`src/rtl/key_debounce_pkg.sv`:
```
// Shared definitions for the push-button debouncer.
// State encodings and counter widths sized to the parameter maxima.
package key_debounce_pkg;

  typedef enum logic [1:0] {
    IDLE         = 2'd0,
    PRESS_WAIT   = 2'd1,
    PRESSED      = 2'd2,
    RELEASE_WAIT = 2'd3
  } state_e;

  localparam int DCNT_W = 20;
  localparam int HCNT_W = 26;

endpackage

```
`src/rtl/key_sync.sv`:
```
// Two-flop synchronizer for an asynchronous level input.
// Both stages reset to RST_VAL so the output starts in a known level.
module key_sync #(
  parameter logic RST_VAL = 1'b1
) (
  input  logic clk,
  input  logic rst,
  input  logic d,
  output logic q
);

  logic sync1_d, sync1_q;
  logic sync2_d, sync2_q;

  // Next values of the two synchronizer stages
  always_comb begin
    sync1_d = d;
    sync2_d = sync1_q;
  end

  // Synchronizer registers with synchronous reset
  always_ff @(posedge clk) begin
    if (rst) begin
      sync1_q <= RST_VAL;
      sync2_q <= RST_VAL;
    end else begin
      sync1_q <= sync1_d;
      sync2_q <= sync2_d;
    end
  end

  assign q = sync2_q;

endmodule

```
`src/rtl/key_debounce.sv`:
```
// Debounces an active-low push-button into level, strobes and a
// wrapping press counter; long-hold detection once per press.
module key_debounce
  import key_debounce_pkg::*;
#(
  parameter int WIDTH           = 8,
  parameter int DEBOUNCE_CYCLES = 50000,
  parameter int LONG_CYCLES     = 50000000
) (
  input  logic             clk,
  input  logic             rst,
  input  logic             key,
  output logic             pressed,
  output logic             press_pulse,
  output logic             release_pulse,
  output logic             long_pulse,
  output logic [WIDTH-1:0] press_count
);

  localparam logic [DCNT_W-1:0] D_LAST =
    DCNT_W'(DEBOUNCE_CYCLES - 1);
  localparam logic [HCNT_W-1:0] H_LAST =
    HCNT_W'(LONG_CYCLES - 1);

  logic key_s;

  state_e            state_d, state_q;
  logic [DCNT_W-1:0] dcnt_d, dcnt_q;
  logic [HCNT_W-1:0] hcnt_d, hcnt_q;
  logic              long_done_d, long_done_q;
  logic              pressed_d, pressed_q;
  logic              press_pulse_d, press_pulse_q;
  logic              release_pulse_d, release_pulse_q;
  logic              long_pulse_d, long_pulse_q;
  logic [WIDTH-1:0]  press_count_d, press_count_q;

  key_sync #(
    .RST_VAL (1'b1)
  ) u_sync (
    .clk (clk),
    .rst (rst),
    .d   (key),
    .q   (key_s)
  );

  // Next-state, counters and registered-output values
  always_comb begin
    state_d         = state_q;
    dcnt_d          = dcnt_q;
    hcnt_d          = hcnt_q;
    long_done_d     = long_done_q;
    press_pulse_d   = 1'b0;
    release_pulse_d = 1'b0;
    long_pulse_d    = 1'b0;
    press_count_d   = press_count_q;
    unique case (state_q)
      IDLE: begin
        if (!key_s) begin
          state_d = PRESS_WAIT;
          dcnt_d  = '0;
        end
      end
      PRESS_WAIT: begin
        if (key_s) begin
          state_d = IDLE;
        end else if (dcnt_q == D_LAST) begin
          state_d       = PRESSED;
          press_pulse_d = 1'b1;
          hcnt_d        = '0;
          long_done_d   = 1'b0;
          press_count_d = press_count_q + WIDTH'(1);
        end else begin
          dcnt_d = dcnt_q + DCNT_W'(1);
        end
      end
      PRESSED: begin
        if (key_s) begin
          state_d = RELEASE_WAIT;
          dcnt_d  = '0;
        end else if (hcnt_q == H_LAST) begin
          if (!long_done_q) begin
            long_pulse_d = 1'b1;
            long_done_d  = 1'b1;
          end
        end else begin
          hcnt_d = hcnt_q + HCNT_W'(1);
        end
      end
      RELEASE_WAIT: begin
        if (!key_s) begin
          state_d = PRESSED;
        end else if (dcnt_q == D_LAST) begin
          state_d         = IDLE;
          release_pulse_d = 1'b1;
        end else begin
          dcnt_d = dcnt_q + DCNT_W'(1);
        end
      end
      default: state_d = IDLE;
    endcase
    pressed_d = (state_d == PRESSED) ||
                (state_d == RELEASE_WAIT);
  end

  // State, counters and outputs; reset wins over any pending event
  always_ff @(posedge clk) begin
    if (rst) begin
      state_q         <= IDLE;
      dcnt_q          <= '0;
      hcnt_q          <= '0;
      long_done_q     <= 1'b0;
      pressed_q       <= 1'b0;
      press_pulse_q   <= 1'b0;
      release_pulse_q <= 1'b0;
      long_pulse_q    <= 1'b0;
      press_count_q   <= '0;
    end else begin
      state_q         <= state_d;
      dcnt_q          <= dcnt_d;
      hcnt_q          <= hcnt_d;
      long_done_q     <= long_done_d;
      pressed_q       <= pressed_d;
      press_pulse_q   <= press_pulse_d;
      release_pulse_q <= release_pulse_d;
      long_pulse_q    <= long_pulse_d;
      press_count_q   <= press_count_d;
    end
  end

  assign pressed       = pressed_q;
  assign press_pulse   = press_pulse_q;
  assign release_pulse = release_pulse_q;
  assign long_pulse    = long_pulse_q;
  assign press_count   = press_count_q;

endmodule

```
`config.mk`:
```
export PLATFORM = asap7
export DESIGN_NAME = key_debounce
export DESIGN_NICKNAME = d
export VERILOG_FILES = /design/src/rtl/key_debounce_pkg.sv /design/src/rtl/key_sync.sv /design/src/rtl/key_debounce.sv
export SDC_FILE = /design/constraint.sdc
export NUM_CORES = 1
export LEC_CHECK = 0
export ABC_AREA = 0
export BUFFER_PORTS_ARGS = -buffer_cell BUFx2_ASAP7_75t_R
export CAP_MARGIN = 20
export CORE_AREA = 1.5 1.5 12.1 12.3
export CORNER = WC
export CTS_CLUSTER_DIAMETER = 5
export DETAILED_ROUTE_END_ITERATION = 8
export DIE_AREA = 0 0 13.6 13.8
export PLACE_DENSITY_LB_ADDON = 0.2
export SKIP_LAST_GASP = 1
export SYNTH_ARGS = -nofsm -noshare
export SYNTH_HDL_FRONTEND = slang
export SYNTH_SLANG_ARGS = --single-unit
```
`constraint.sdc`:
```
# times in ps, capacitances in fF
create_clock -name clk -period 650 [get_ports clk]
set_input_delay 65 -clock clk [delete_from_list [all_inputs] [get_ports clk]]
set_output_delay 65 -clock clk [all_outputs]
set_load 2 [all_outputs]
```
# --- Word-level counts from Yosys, hierarchy flattened ---
# Index checks and enable logic that the tools add are counted.
totals:
  rom_bits: 0
  regBits: 63
  mem_count: 0
  latch_bits: 0
  word_cells: 69
  out_inout_bits: 12
  ramBits: 0
classes:
  div_mod_pow: 0
  mul: 0
  magnitude_cmp: 0
  muxes: 25
  eq_ne: 15
  shifts: 0
  reduce_logical: 10
  n_addsub: 3
  bitwise: 5
ops:
  columns: ["op", "count"]
  rows:
  - ["26-bit 2-to-1 mux", 4]
  - ["20-bit 2-to-1 mux", 5]
  - ["20-bit one-hot mux with 4 select lines", 1]
  - ["26-bit one-hot mux with 2 select lines", 1]
  - ["26-bit by 1-bit adder with 26-bit output, second input constant", 1]
  - ["26-bit equality test, second input constant", 1]
  - ["20-bit by 1-bit adder with 20-bit output, second input constant", 1]
  - ["20-bit by 16-bit equality test with 1-bit output, second input constant", 1]
  - ["2-bit 2-to-1 mux", 6]
  - ["2-bit != test, second input constant", 6]
  - ["5-bit AND reduction", 2]
  - ["8-bit by 1-bit adder with 8-bit output, second input constant", 1]
  - ["2-bit equality test, second input constant", 4]
  - ["2-bit one-hot mux with 4 select lines", 1]
  - ["1-bit 2-to-1 mux", 6]
  - ["3-bit OR reduction", 2]
  - ["1-bit NOT", 5]
  - ["2-bit by 1-bit != test with 1-bit output, second input constant", 2]
  - ["4-bit AND reduction", 1]
  - ["4-bit OR reduction", 1]
  - ["3-bit AND reduction", 1]
  - ["2-bit by 1-bit equality test with 1-bit output, second input constant", 1]
  - ["2-bit zero test", 1]
  - ["1-bit one-hot mux with 2 select lines", 1]
  - ["2 further kinds", 2]

# --- Depth between registers and ports, before layout ---
# Gate-level depths: netlist of run 1.
depth:
  ltp_word: 6
  depth_mapped: 8

# --- Cells and area by module ---
# A second synthesis of run 1 with hierarchy kept.
unflattened:
  hier_cells: 374
  hier_area_um2: 48.070
modules_own_cells:
  columns: ["mod", "n_inst", "cells_per_inst", "seq_area_each_um2", "area_per_inst_um2"]
  rows:
  - ["key_debounce", 1, 368, 17.496, 47.064]
  - ["key_sync", 1, 6, 0.583, 1.006]

# --- Least setup slack after synthesis of run 1 ---
# Ideal clock, no wire load.
synth_timing:
  path_kind: "flip-flop to flip-flop"
  startpoint: "register dcnt_q[0]"
  endpoint: "register press_count_q[7] (netlist: press_count[7])"
  t_arrival_ps: 540.2
  slack_ps: 80.1
  n_path_buf: 1
  setup_ps: 29.7
  path_stages_with_launch: 8
  period_less_slack_ps: 569.9
  required_time_ps: 620.3
  path_cell_list: "DFFHQNx1 > OR4x2 > OR5x1 > OR4x1 > BUFx6f > OR5x1 > OR4x1 > NAND2x2"
synth_between:
  elab_chain_len: 2
synth_rtl:
  columns: ["element", "line_no", "rtl"]
  rows:
  - ["from (decl)", "key_debounce.sv:28", "logic [DCNT_W-1:0] dcnt_d, dcnt_q;"]
  - ["from (signal assigned)", "key_debounce.sv:119", "dcnt_q <= dcnt_d;"]
  - ["20-bit by 16-bit equality test with 1-bit output", "key_debounce.sv:66", "end else if (dcnt_q == D_LAST) begin"]
  - ["3-bit AND reduction (no line)", null, null]
  - ["to (signal assigned)", "key_debounce.sv:126", "press_count_q <= press_count_d;"]
  - ["to (decl)", "key_debounce.sv:35", "logic [WIDTH-1:0] press_count_d, press_count_q;"]
# Every way passes these cells.
# A chain may end at the register's enable or synchronous reset.

# --- Worst setup path after layout of run 1 ---
layout_timing:
  startpoint: "register dcnt_q[0]"
  endpoint: "register dcnt_q[19]"
layout_between:
  elab_chain_len: 4
  elab_cells_between_ends: 6
  cone_classes: "add/sub: 1; eq/ne: 1; mux: 4"
layout_rtl:
  columns: ["element", "line_no", "rtl"]
  rows:
  - ["20-bit by 1-bit adder with 20-bit output or 20-bit by 16-bit equality test with 1-bit output (tied branches)", null, null]
  - ["20-bit 2-to-1 mux *", "key_debounce.sv:66, key_debounce.sv:92", null]
  - ["20-bit 2-to-1 mux (on tied branches)", "key_debounce.sv:90, key_debounce.sv:64", null]
  - ["20-bit one-hot mux with 4 select lines *", "key_debounce.sv:56", "unique case (state_q)"]
# Every way passes the cells marked *; elsewhere a longest branch is shown, timed or not. The select of a mux whose other input is x is not followed.

==> results of run 1 <==
[layout by cell type, fill, tap and decap left out, types with 8 or more instances in the layout]
master / synthesis / layout
AND2x2: 24 / 24
AND3x1: 26 / 26
AND4x1: 9 / 9
AO21x1: 10 / 10
AOI22x1: 8 / 8
BUFx2: 19 / 29
DFFHQNx1: 62 / 62
INVx1: 48 / 48
NAND2x1: 26 / 26
NOR2x1: 16 / 16
OA21x2: 8 / 8
OAI21x1: 12 / 12
OR3x1: 28 / 28
OR4x1: 26 / 26
OR5x1: 12 / 12
[metal layers]
layer / global-route usage / vias up / wire (um)
M7: 0 / - / 0
M2: 0.1234 / 1880 / 345
M5: 0.01838 / 0 / 24
M3: 0.1247 / 143 / 480
M1: - / 1395 / -
M4: 0.02841 / 25 / 55
M6: 0 / 0 / 0
[worst paths after layout]
path	endpoint	slack, ps
worst max-delay path	dcnt_q[19]	65
worst min-delay path	u_sync.sync1_q	20
worst max register to register	dcnt_q[19]	65
worst min register to register	u_sync.q	59
[layout make-up]
type / count / area share
multi-input cells: 257 / 0.5096
flip-flops and latches: 62 / 0.3390
well taps: 78 / 0.04265
clock buffers: 15 / 0.04155
inverters: 48 / 0.03937
repair buffers: 19 / 0.02597
clock inverters: 1 / 0.001914
[metrics by stage]
stage	util	hold slack [ps]	area, um2	worst slack [ps]
2_1_floorplan	-	67.36	49.15	80.10
3_3_place_gp	0.4571	68.37	50.94	84.19
3_5_place_dp	0.4571	68.28	50.94	76.61
4_1_cts	0.4785	15.20	53.33	66.41
5_1_grt	0.4785	8.015	53.33	51.29
6_report	0.4785	19.71	53.33	65.47
[flip-flops by register name, summed over array words and instances, names as in the netlist]
| name | flops |
|---|---|
| hcnt_q | 26 |
| dcnt_q | 20 |
| press_count | 8 |
| state_q | 2 |
| long_done_q | 1 |
| long_pulse | 1 |
| press_pulse | 1 |
| release_pulse | 1 |
| u_sync.q | 1 |
| u_sync.sync1_q | 1 |
[cells by family after synthesis]
kind of cell	Yosys count	share of synthesized area
AO/OA/AOI/OAI	62	0.1635
XOR/XNOR	9	0.02966
buffers and inverters	71	0.07920
AND/OR/NAND/NOR	186	0.3598
flip-flops	62	0.3678
[worst min-delay path, stage by stage]
cell and delay (ps):
BUFx2 23, BUFx2 26, OR2x2 33
[where the power goes]
part | internal (uW) | total, uW | switching [uW]
combinational | 1.31 | 4.43 | 2.65
sequential | 88.4 | 88.9 | 0.365
clock | 52.0 | 86.1 | 34.0
total | 142 | 179 | 37.0
==> metrics, run 1 <==
final std cells w/o fill=480; port bufs=14; Antenna Violating Nets Remaining=0; Final Power=roughly 180 uW; ant diodes=0; Post-CTS Hold Buffers=1; final setup vio count=0; CTS-repair resized insts=0; Post-synth ARST share=0; first-pass GRT wire length=1468 um; routability congestion estimate=between 0.5 and 0.6; syn nets=approximately 400; Clock Tree Buf Depth=2; Crit Path Category=flop to flop; fin crit share=0.8993; Synth warnings=1; FP Rows=39; Yosys reg bits=between 60 and 70; CP max stage cell=DFFHQNx1; Required @ worst endpoint=slightly above 700 ps; Root Driver=BUFx2; Routed WL per cell=between 1.5 and 2 um; hold_sp=key; number of fill cells in the layout=around 590; # nets final=400; Mean Syn Cell Area=0.1260 um2; die area=about 190 um2; mapped cell area=49.15 um2; cell mode on critical path=OR4x1; placed insts=463; unrepaired setup endpoints after global routing=false; slowest stage delay, CP=around 110 ps; share of cells above drive strength 1=0.2562; RR Startpoint=dcnt_q[0]; GRT Total Usage=0.06051; Sink Count=slightly above 60; sequential fraction of the synthesis area=0.3678; CTS Buf Count=9; IO Count=15; Pwr Density=about 3400 mW/mm2; WP data arrival=662 ps; vias in the first global route=~3200; Area contributors post-synth=DFFHQNx1 (37%), OR4x1 (5.4%), OR3x1 (5.0%); Worst-Skew Late Latency=about 100 ps; Clock Skew=between 9 and 10 ps; worst path cell trace=OR4x2, OR5x2, OR4x1, OR4x1, XOR2x2, AND2x2; grt ovf=0; Reg clk slew, reported paths=53 ps; Critical Path Source=dcnt_q[0]; Chip Width=roughly 14 um; max-cap violations=0; cell with the most instances after synthesis=DFFHQNx1; accumulated negative setup slack=0 ps; delay-heaviest family, CP=simple AND/OR/NAND/NOR gates; FMAX=between 1.5 and 2 GHz; Post-Route WL=905 um; Die H=roughly 14 um; Synth top area share=0.3678; core area=between 100 and 150 um2; depth of the most critical reg-to-reg path=6; initial core utilization=0.4410; Worst setup SP type=flop; largest net degree at the start of global routing=20; post-DP HPWL=638.9 um; library cells used by synthesis=37; Syn Inst Count=390; max_slew headroom=0.4185; post-synth top area cell=DFFHQNx1; DRC errors left=0; DR vias=about 3400; final hold vios=0; worst vdd ir=~2.9 mV; Crit path depth=6; Synth top cells by count=DFFHQNx1 (62), INVx1 (48), OR3x1 (28); element type at the critical path end=flop; area of the multi-input gates=~27 um2; Final min period=about 580 ps; Slew Viols, Final=0; CP max FO=10; 1st-iter DRT viols=92; postcts setup bufs=0; dominant synthesized flop cell=DFFHQNx1; FF+latch area=18.08 um2; area grow syn2layout=8.514%; critical path buffer and inverter count=0; Hold Crit Depth=3; vias per cell=between 7 and 8; CTS tree=built; HP Class=primary input to flop; H-tree levels=3; worst-margin pin slew=approximately 190 ps; Leakage=roughly 0.67 uW; 1st-pass router iterations=2; outcome=finished, final reports clean
Note: power is estimated with default switching activity, not from simulation.
==> run 2, diff against run 1 <==
--- a/config.mk
+++ b/config.mk
@@ -13,7 +13,7 @@
 export CTS_CLUSTER_DIAMETER = 5
 export DETAILED_ROUTE_END_ITERATION = 8
 export DIE_AREA = 0 0 13.6 13.8
-export PLACE_DENSITY_LB_ADDON = 0.2
+export PLACE_DENSITY = 0.6
 export SKIP_LAST_GASP = 1
 export SYNTH_ARGS = -nofsm -noshare
 export SYNTH_HDL_FRONTEND = slang
==> run 2 against run 1 <==
  * Power down 19%
  * Maximum frequency up 1.4%
  * Register-to-register slack better by 8 ps
  * Worst hold slack better by 4.7 ps
  * Sequential power about the same
  * Final cell count unchanged
  * Die area unchanged
  * First-iteration DRC count down 16%
  * Highest routed layer unchanged
==> metrics, run 2 (same netlist as run 1, synthesis figures left out) <==
cell mode on critical path=OR4x1 (unchanged); fin crit share=0.8870 (was 0.8993); R2R Setup Slk=73 ps (was 65 ps); accumulated negative setup slack=0 ps (unchanged); Placed Area=50.96 um2 (was 50.94 um2); number of fill cells in the layout=600 (was 593); grt ovf=0 (unchanged); unrepaired setup endpoints after global routing=false (unchanged); WP data arrival=652 ps (was 662 ps); Sink Count=62 (unchanged); Worst setup SP type=flop (unchanged); CP max stage cell=DFFHQNx1 (unchanged); final setup vio count=0 (unchanged); element type at the critical path end=flop (unchanged); GRT M4 Usage=0.01986 (was 0.02841); DR vias=3423 (was 3443); Crit Path Category=flop to flop (unchanged); critical path buffer and inverter count=0 (unchanged); Leakage=0.6460 uW (was 0.6699 uW); Die H=13.80 um (unchanged); M4 wire len=48 um (was 55 um); GR Layer Usage M2=0.1236 (was 0.1234); largest net degree at the start of global routing=20 (unchanged); die area=187.7 um2 (unchanged); fin worst setup slack=73.47 ps (was 65.47 ps); Chip Width=13.60 um (unchanged); outcome=finished, final reports clean (unchanged); delay-heaviest family, CP=simple AND/OR/NAND/NOR gates (unchanged); max_slew headroom=0.4164 (was 0.4185); Most flops, register=hcnt_q (unchanged); WL M2=358 um (was 345 um); first-pass GRT wire length=1466 um (was 1468 um); Root Driver=BUFx2 (unchanged); FMAX=1.735 GHz (was 1.711 GHz); post-DP HPWL=647.5 um (was 638.9 um); ant diodes=0 (unchanged); Pwr Density=2780 mW/mm2 (was 3364 mW/mm2); layer with the highest usage=M3 (unchanged); Worst-Skew Late Latency=96 ps (was 101 ps); 1st-iter DRT viols=77 (was 92); initial core utilization=0.4410 (unchanged); GRT M3 Usage=0.1263 (was 0.1247); FP Rows=39 (unchanged); share of cells above drive strength 1=0.2562 (unchanged); Clock Skew=9.110 ps (was 9.767 ps); Routed WL per cell=1.850 um (was 1.885 um); port bufs=14 (unchanged); area grow syn2layout=6.467% (was 8.514%); commonest non-fill, non-tap cells in the layout=DFFHQNx1 (62), INVx1 (48), BUFx2 (30), OR3x1 (28) (was DFFHQNx1 (62), INVx1 (48), BUFx2 (29), OR3x1 (28)); vias in the first global route=3319 (was 3229); worst vdd ir=1.545 mV (was 2.946 mV); M3 routed WL=459 um (was 480 um); commonest non-fill, non-tap cell in the layout=DFFHQNx1 (unchanged); Required @ worst endpoint=726 ps (was 728 ps); GRT Total Usage=0.05941 (was 0.06051); Antenna Violating Nets Remaining=0 (unchanged); Clock Tree Buf Depth=2 (unchanged); max-cap violations=0 (unchanged); Final min period=576.5 ps (was 584.5 ps); routability congestion estimate=0.5303 (was 0.5321); Post-Route WL=888 um (was 905 um); worst path cell trace=OR4x2, OR5x2, OR4x1, OR4x1, XOR2x2, AND2x2 (unchanged); number of flip-flops in the largest register=26 (unchanged); HP Class=primary input to flop (unchanged); final hold vios=0 (unchanged); 1st-pass router iterations=4 (was 2); slowest stage delay, CP=108 ps (was 109 ps); Final Power=145.5 uW (was 179.4 uW); DP Worst Slack=80.66 ps (was 76.61 ps); CP max FO=10 (unchanged); CTS tree=built (unchanged); design area=52.33 um2 (was 53.33 um2); Reg clk slew, reported paths=49 ps (was 53 ps); Slew Viols, Final=0 (unchanged); CTS Buf Count=9 (unchanged); H-tree levels=3 (unchanged); vias per cell=7.131 (was 7.173); DRC errors left=0 (unchanged); worst-margin pin slew=186.8 ps (was 186.1 ps); # nets final=400 (unchanged); core area=111.5 um2 (unchanged); IO Count=15 (unchanged)
[run 2: cell count changes in the layout (fill, tap and decap cells not counted), sizes merged]
cell | before | now
BUF | 34 | 32
INV | 49 | 51
[run 2: worst register-to-register path, delay by kind of cell (launching register included)]
kind | cells | stage delay (ps)
DFF | 1 | 107
xor gates and xnor gates | 1 | 54
and+or+nand+nor | 5 | 396
[run 2: worst paths after layout]
kind	cells past startpoint	from	endpoint
setup reg to reg	6	dcnt_q[0]	dcnt_q[19]
hold / removal	2	rst	dcnt_q[16]
hold reg to reg	1	u_sync.sync1_q	u_sync.q
setup / recovery	6	dcnt_q[0]	dcnt_q[19]
[run 2: per-stage QoR]
step                      std cells  utilization  hold slack [ps]
after floorplan                 390            -            67.36
after global placement          463       0.4572            68.67
after detailed placement        463       0.4572            68.36
after CTS                       480       0.4695            20.26
after global routing            480       0.4695            13.89
final                           480       0.4695            24.43
[run 2: what timing repair did]
action,4_1_cts,5_1_grt
endpoints found under the hold margin,1,0
setup buffers,0,0
gates resized for setup,0,0
hold buffers,1,0
[run 2: cell type report]
| type | instances | area, um2 | area share |
|---|---|---|---|
| Timing Repair Buffer | 19 | 1.400 | 0.02675 |
| Clock inverter | 3 | 0.2187 | 0.004179 |
| Inverter | 48 | 2.100 | 0.04012 |
| Sequential cell | 62 | 18.08 | 0.3455 |
| Clock buffer | 13 | 1.079 | 0.02062 |
| Multi-Input combinational cell | 257 | 27.18 | 0.5194 |
| Tap cell | 78 | 2.274 | 0.04347 |
[run 2: layer usage]
metal  share of wire  vias up
M3              0.52      123
M4             0.054       25
M2              0.40     1879
M7                 0        -
M1                 -     1396
M5             0.025        0
M6                 0        0
[run 2: power breakdown]
part,internal [uW],switching (uW),leakage [uW]
Combinational,1.31,2.60,0.470
Sequential,88.4,0.356,0.157
Clock,20.9,31.3,0.0187
==> run 3, diff against run 2 <==
--- a/config.mk
+++ b/config.mk
@@ -14,6 +14,7 @@
 export DETAILED_ROUTE_END_ITERATION = 8
 export DIE_AREA = 0 0 13.6 13.8
 export PLACE_DENSITY = 0.6
+export SETUP_SLACK_MARGIN = 40.0
 export SKIP_LAST_GASP = 1
 export SYNTH_ARGS = -nofsm -noshare
 export SYNTH_HDL_FRONTEND = slang
==> constraint.sdc (replaced) <==
# times in ps, capacitances in fF
create_clock -name clk -period 650 [get_ports clk]
set_input_delay 97.5 -clock clk [delete_from_list [all_inputs] [get_ports clk]]
set_output_delay 97.5 -clock clk [all_outputs]
set_load 2 [all_outputs]
==> run 3 against run 2 <==
  * Clock skew rose by 1.1 ps
  * Critical path depth did not move
  * Non-clock buffer count fell by 1
  * Critical path type unchanged
  * Largest cell class unchanged
  * Largest power group is now the clock network
  * Highest routed layer unchanged
==> metrics, run 3 (same netlist as run 1, synthesis figures left out) <==
Required @ worst endpoint=727 ps (was 726 ps); CTS Buf Count=9 (unchanged); unrepaired setup endpoints after global routing=false (unchanged); final hold vios=0 (unchanged); DP Worst Slack=80.23 ps (was 80.66 ps); hold_sp=key (was rst); Pint=157.0 uW (was 110.6 uW); port bufs=14 (unchanged); Sink Count=62 (unchanged); Sw Ratio=0.1887 (was 0.2352); HP Class=primary input to flop (unchanged); core area=111.5 um2 (unchanged); die area=187.7 um2 (unchanged); fin worst setup slack=74.80 ps (was 73.47 ps); DR vias=3452 (was 3423); largest net degree at the start of global routing=20 (unchanged); Clock Skew=10.24 ps (was 9.110 ps); worst path cell trace=OR4x2, OR5x2, OR4x1, OR4x1, XOR2x2, AND2x2 (unchanged); FP Rows=39 (unchanged); H-tree levels=3 (unchanged); uppermost layer routed=M5 (unchanged); depth of the most critical reg-to-reg path=6 (unchanged); final setup vio count=0 (unchanged); design area=53.74 um2 (was 52.33 um2); Chip Width=13.60 um (unchanged); Pwr Density=3616 mW/mm2 (was 2780 mW/mm2); Clock Tree Buf Depth=2 (unchanged); M3 routed WL=467 um (was 459 um); element type at the critical path end=flop (unchanged); M4 wire len=44 um (was 48 um); area grow syn2layout=9.345% (was 6.467%); R2R Setup Slk=75 ps (was 73 ps); Clk pwr share=0.520 (was 0.358); post-DP HPWL=633.6 um (was 647.5 um); IO Count=15 (unchanged); Seq pwr share=0.458 (was 0.612); accumulated negative setup slack=0 ps (unchanged); cell mode on critical path=OR4x1 (unchanged); commonest non-fill, non-tap cells in the layout=DFFHQNx1 (62), INVx1 (48), OR3x1 (28), BUFx2 (28) (was DFFHQNx1 (62), INVx1 (48), BUFx2 (30), OR3x1 (28)); fin crit share=0.8849 (was 0.8870); worst vdd ir=2.325 mV (was 1.545 mV); WP data arrival=652 ps (about the same); 1st-iter DRT viols=77 (unchanged); CTS tree=built (unchanged); WL M2=352 um (was 358 um); commonest non-fill, non-tap cell in the layout=DFFHQNx1 (unchanged); Util after Layout=0.4822 (was 0.4695); grt ovf=0 (unchanged); slowest stage delay, CP=107 ps (was 108 ps); postcts setup bufs=0 (unchanged); Gate power share=0.022 (was 0.030); outcome=finished, final reports clean (unchanged); worst hold path endpoint=u_sync.sync1_q (was dcnt_q[16]); Placed Area=50.94 um2 (was 50.96 um2); max_slew headroom=0.4247 (was 0.4164); Worst setup SP type=flop (unchanged); Crit Path Category=flop to flop (unchanged); Psw=36.68 uW (was 34.21 uW); RR Startpoint=dcnt_q[0] (unchanged); first-pass GRT wire length=1460 um (was 1466 um); CTS-repair resized insts=0 (unchanged); vias in the first global route=3234 (was 3319); share of cells above drive strength 1=0.2544 (was 0.2562); initial core utilization=0.4410 (unchanged); Final min period=575.2 ps (was 576.5 ps); Post-CTS Hold Buffers=0 (was 1); Post-Route WL=885 um (was 888 um); routability congestion estimate=0.5249 (was 0.5303); vias per cell=7.207 (was 7.131); GRT Total Usage=0.05881 (was 0.05941); Reg clk slew, reported paths=51 ps (was 49 ps); Hold Crit Depth=2 (unchanged); 1st-pass router iterations=2 (was 4); number of flip-flops in the largest register=26 (unchanged); # nets final=399 (was 400); CP max stage cell=DFFHQNx1 (unchanged); max-cap violations=0 (unchanged); CP max FO=10 (unchanged); FMAX=1.739 GHz (was 1.735 GHz); Routed WL per cell=1.848 um (was 1.850 um); Antenna Violating Nets Remaining=0 (unchanged); worst-margin pin slew=184.1 ps (was 186.8 ps); Slew Viols, Final=0 (unchanged); Most flops, register=hcnt_q (unchanged); ant diodes=0 (unchanged); Leakage=0.6804 uW (was 0.6460 uW); Worst R2R End=dcnt_q[19] (unchanged); Worst-Skew Late Latency=96 ps (about the same); Root Driver=BUFx2 (unchanged); Die H=13.80 um (unchanged); DRC errors left=0 (unchanged)
==> run 3: cell types whose count changed in the layout (fill, tap and decap cells not counted), sizes merged <==
cell  before  now
BUF       32   34
INV       51   48
==> run 3: worst max-delay path: cells and delay by family, from the launching register on <==
family / cells / cell delay [ps]
xor+xnor: 1 / 54
simple gates: 5 / 397
flops: 1 / 107
==> run 3: how the worst max path moves through the flow <==
stage | startpoint | end | slack [ps] | depth (start not counted)
floorplan | dcnt_q[0] | press_count[7] | 80 | 7
global placement | dcnt_q[0] | dcnt_q[19] | 84 | 6
detailed placement | dcnt_q[0] | dcnt_q[19] | 80 | 6
CTS | dcnt_q[0] | dcnt_q[19] | 76 | 6
global route | dcnt_q[0] | dcnt_q[19] | 63 | 6
finish | dcnt_q[0] | dcnt_q[19] | 75 | 6
==> run 3: per-layer routing <==
| metal | global-route usage | vias up |
|---|---|---|
| M1 | - | 1394 |
| M2 | 0.1260 | 1924 |
| M3 | 0.1236 | 110 |
| M4 | 0.01901 | 24 |
| M5 | 0.01667 | 0 |
| M6 | 0 | 0 |
| M7 | 0 | - |
==> run 3: layout make-up <==
| type | count | area, um2 |
|---|---|---|
| flip-flops and latches | 62 | 18.08 |
| repair buffers | 18 | 1.312 |
| inverters | 48 | 2.100 |
| well taps | 78 | 2.274 |
| fillers | 548 | 57.71 |
| multi-input cells | 257 | 27.18 |
| clock buffers | 16 | 2.799 |
==> run 3: per-stage QoR <==
| stage | hold WS, ps | cells | power (uW) |
|---|---|---|---|
| finish | 31.11 | 479 | 194.4 |
| global route | 19.98 | 479 | 198.5 |
| CTS | 25.91 | 479 | 195.4 |
| detailed placement | 69.07 | 463 | 97.17 |
| global placement | 68.59 | 463 | 97.21 |
| floorplan | 67.36 | 390 | 96.88 |
==> run 3: power by group through the flow <==
stage	clock network (uW)	registers [uW]	logic (uW)
after global placement	0	92.8	4.36
after global routing	105	89.0	4.53
after floorplan	0	92.6	4.23
after CTS	102	88.9	4.36
after detailed placement	0	92.8	4.32
final	101	88.9	4.30
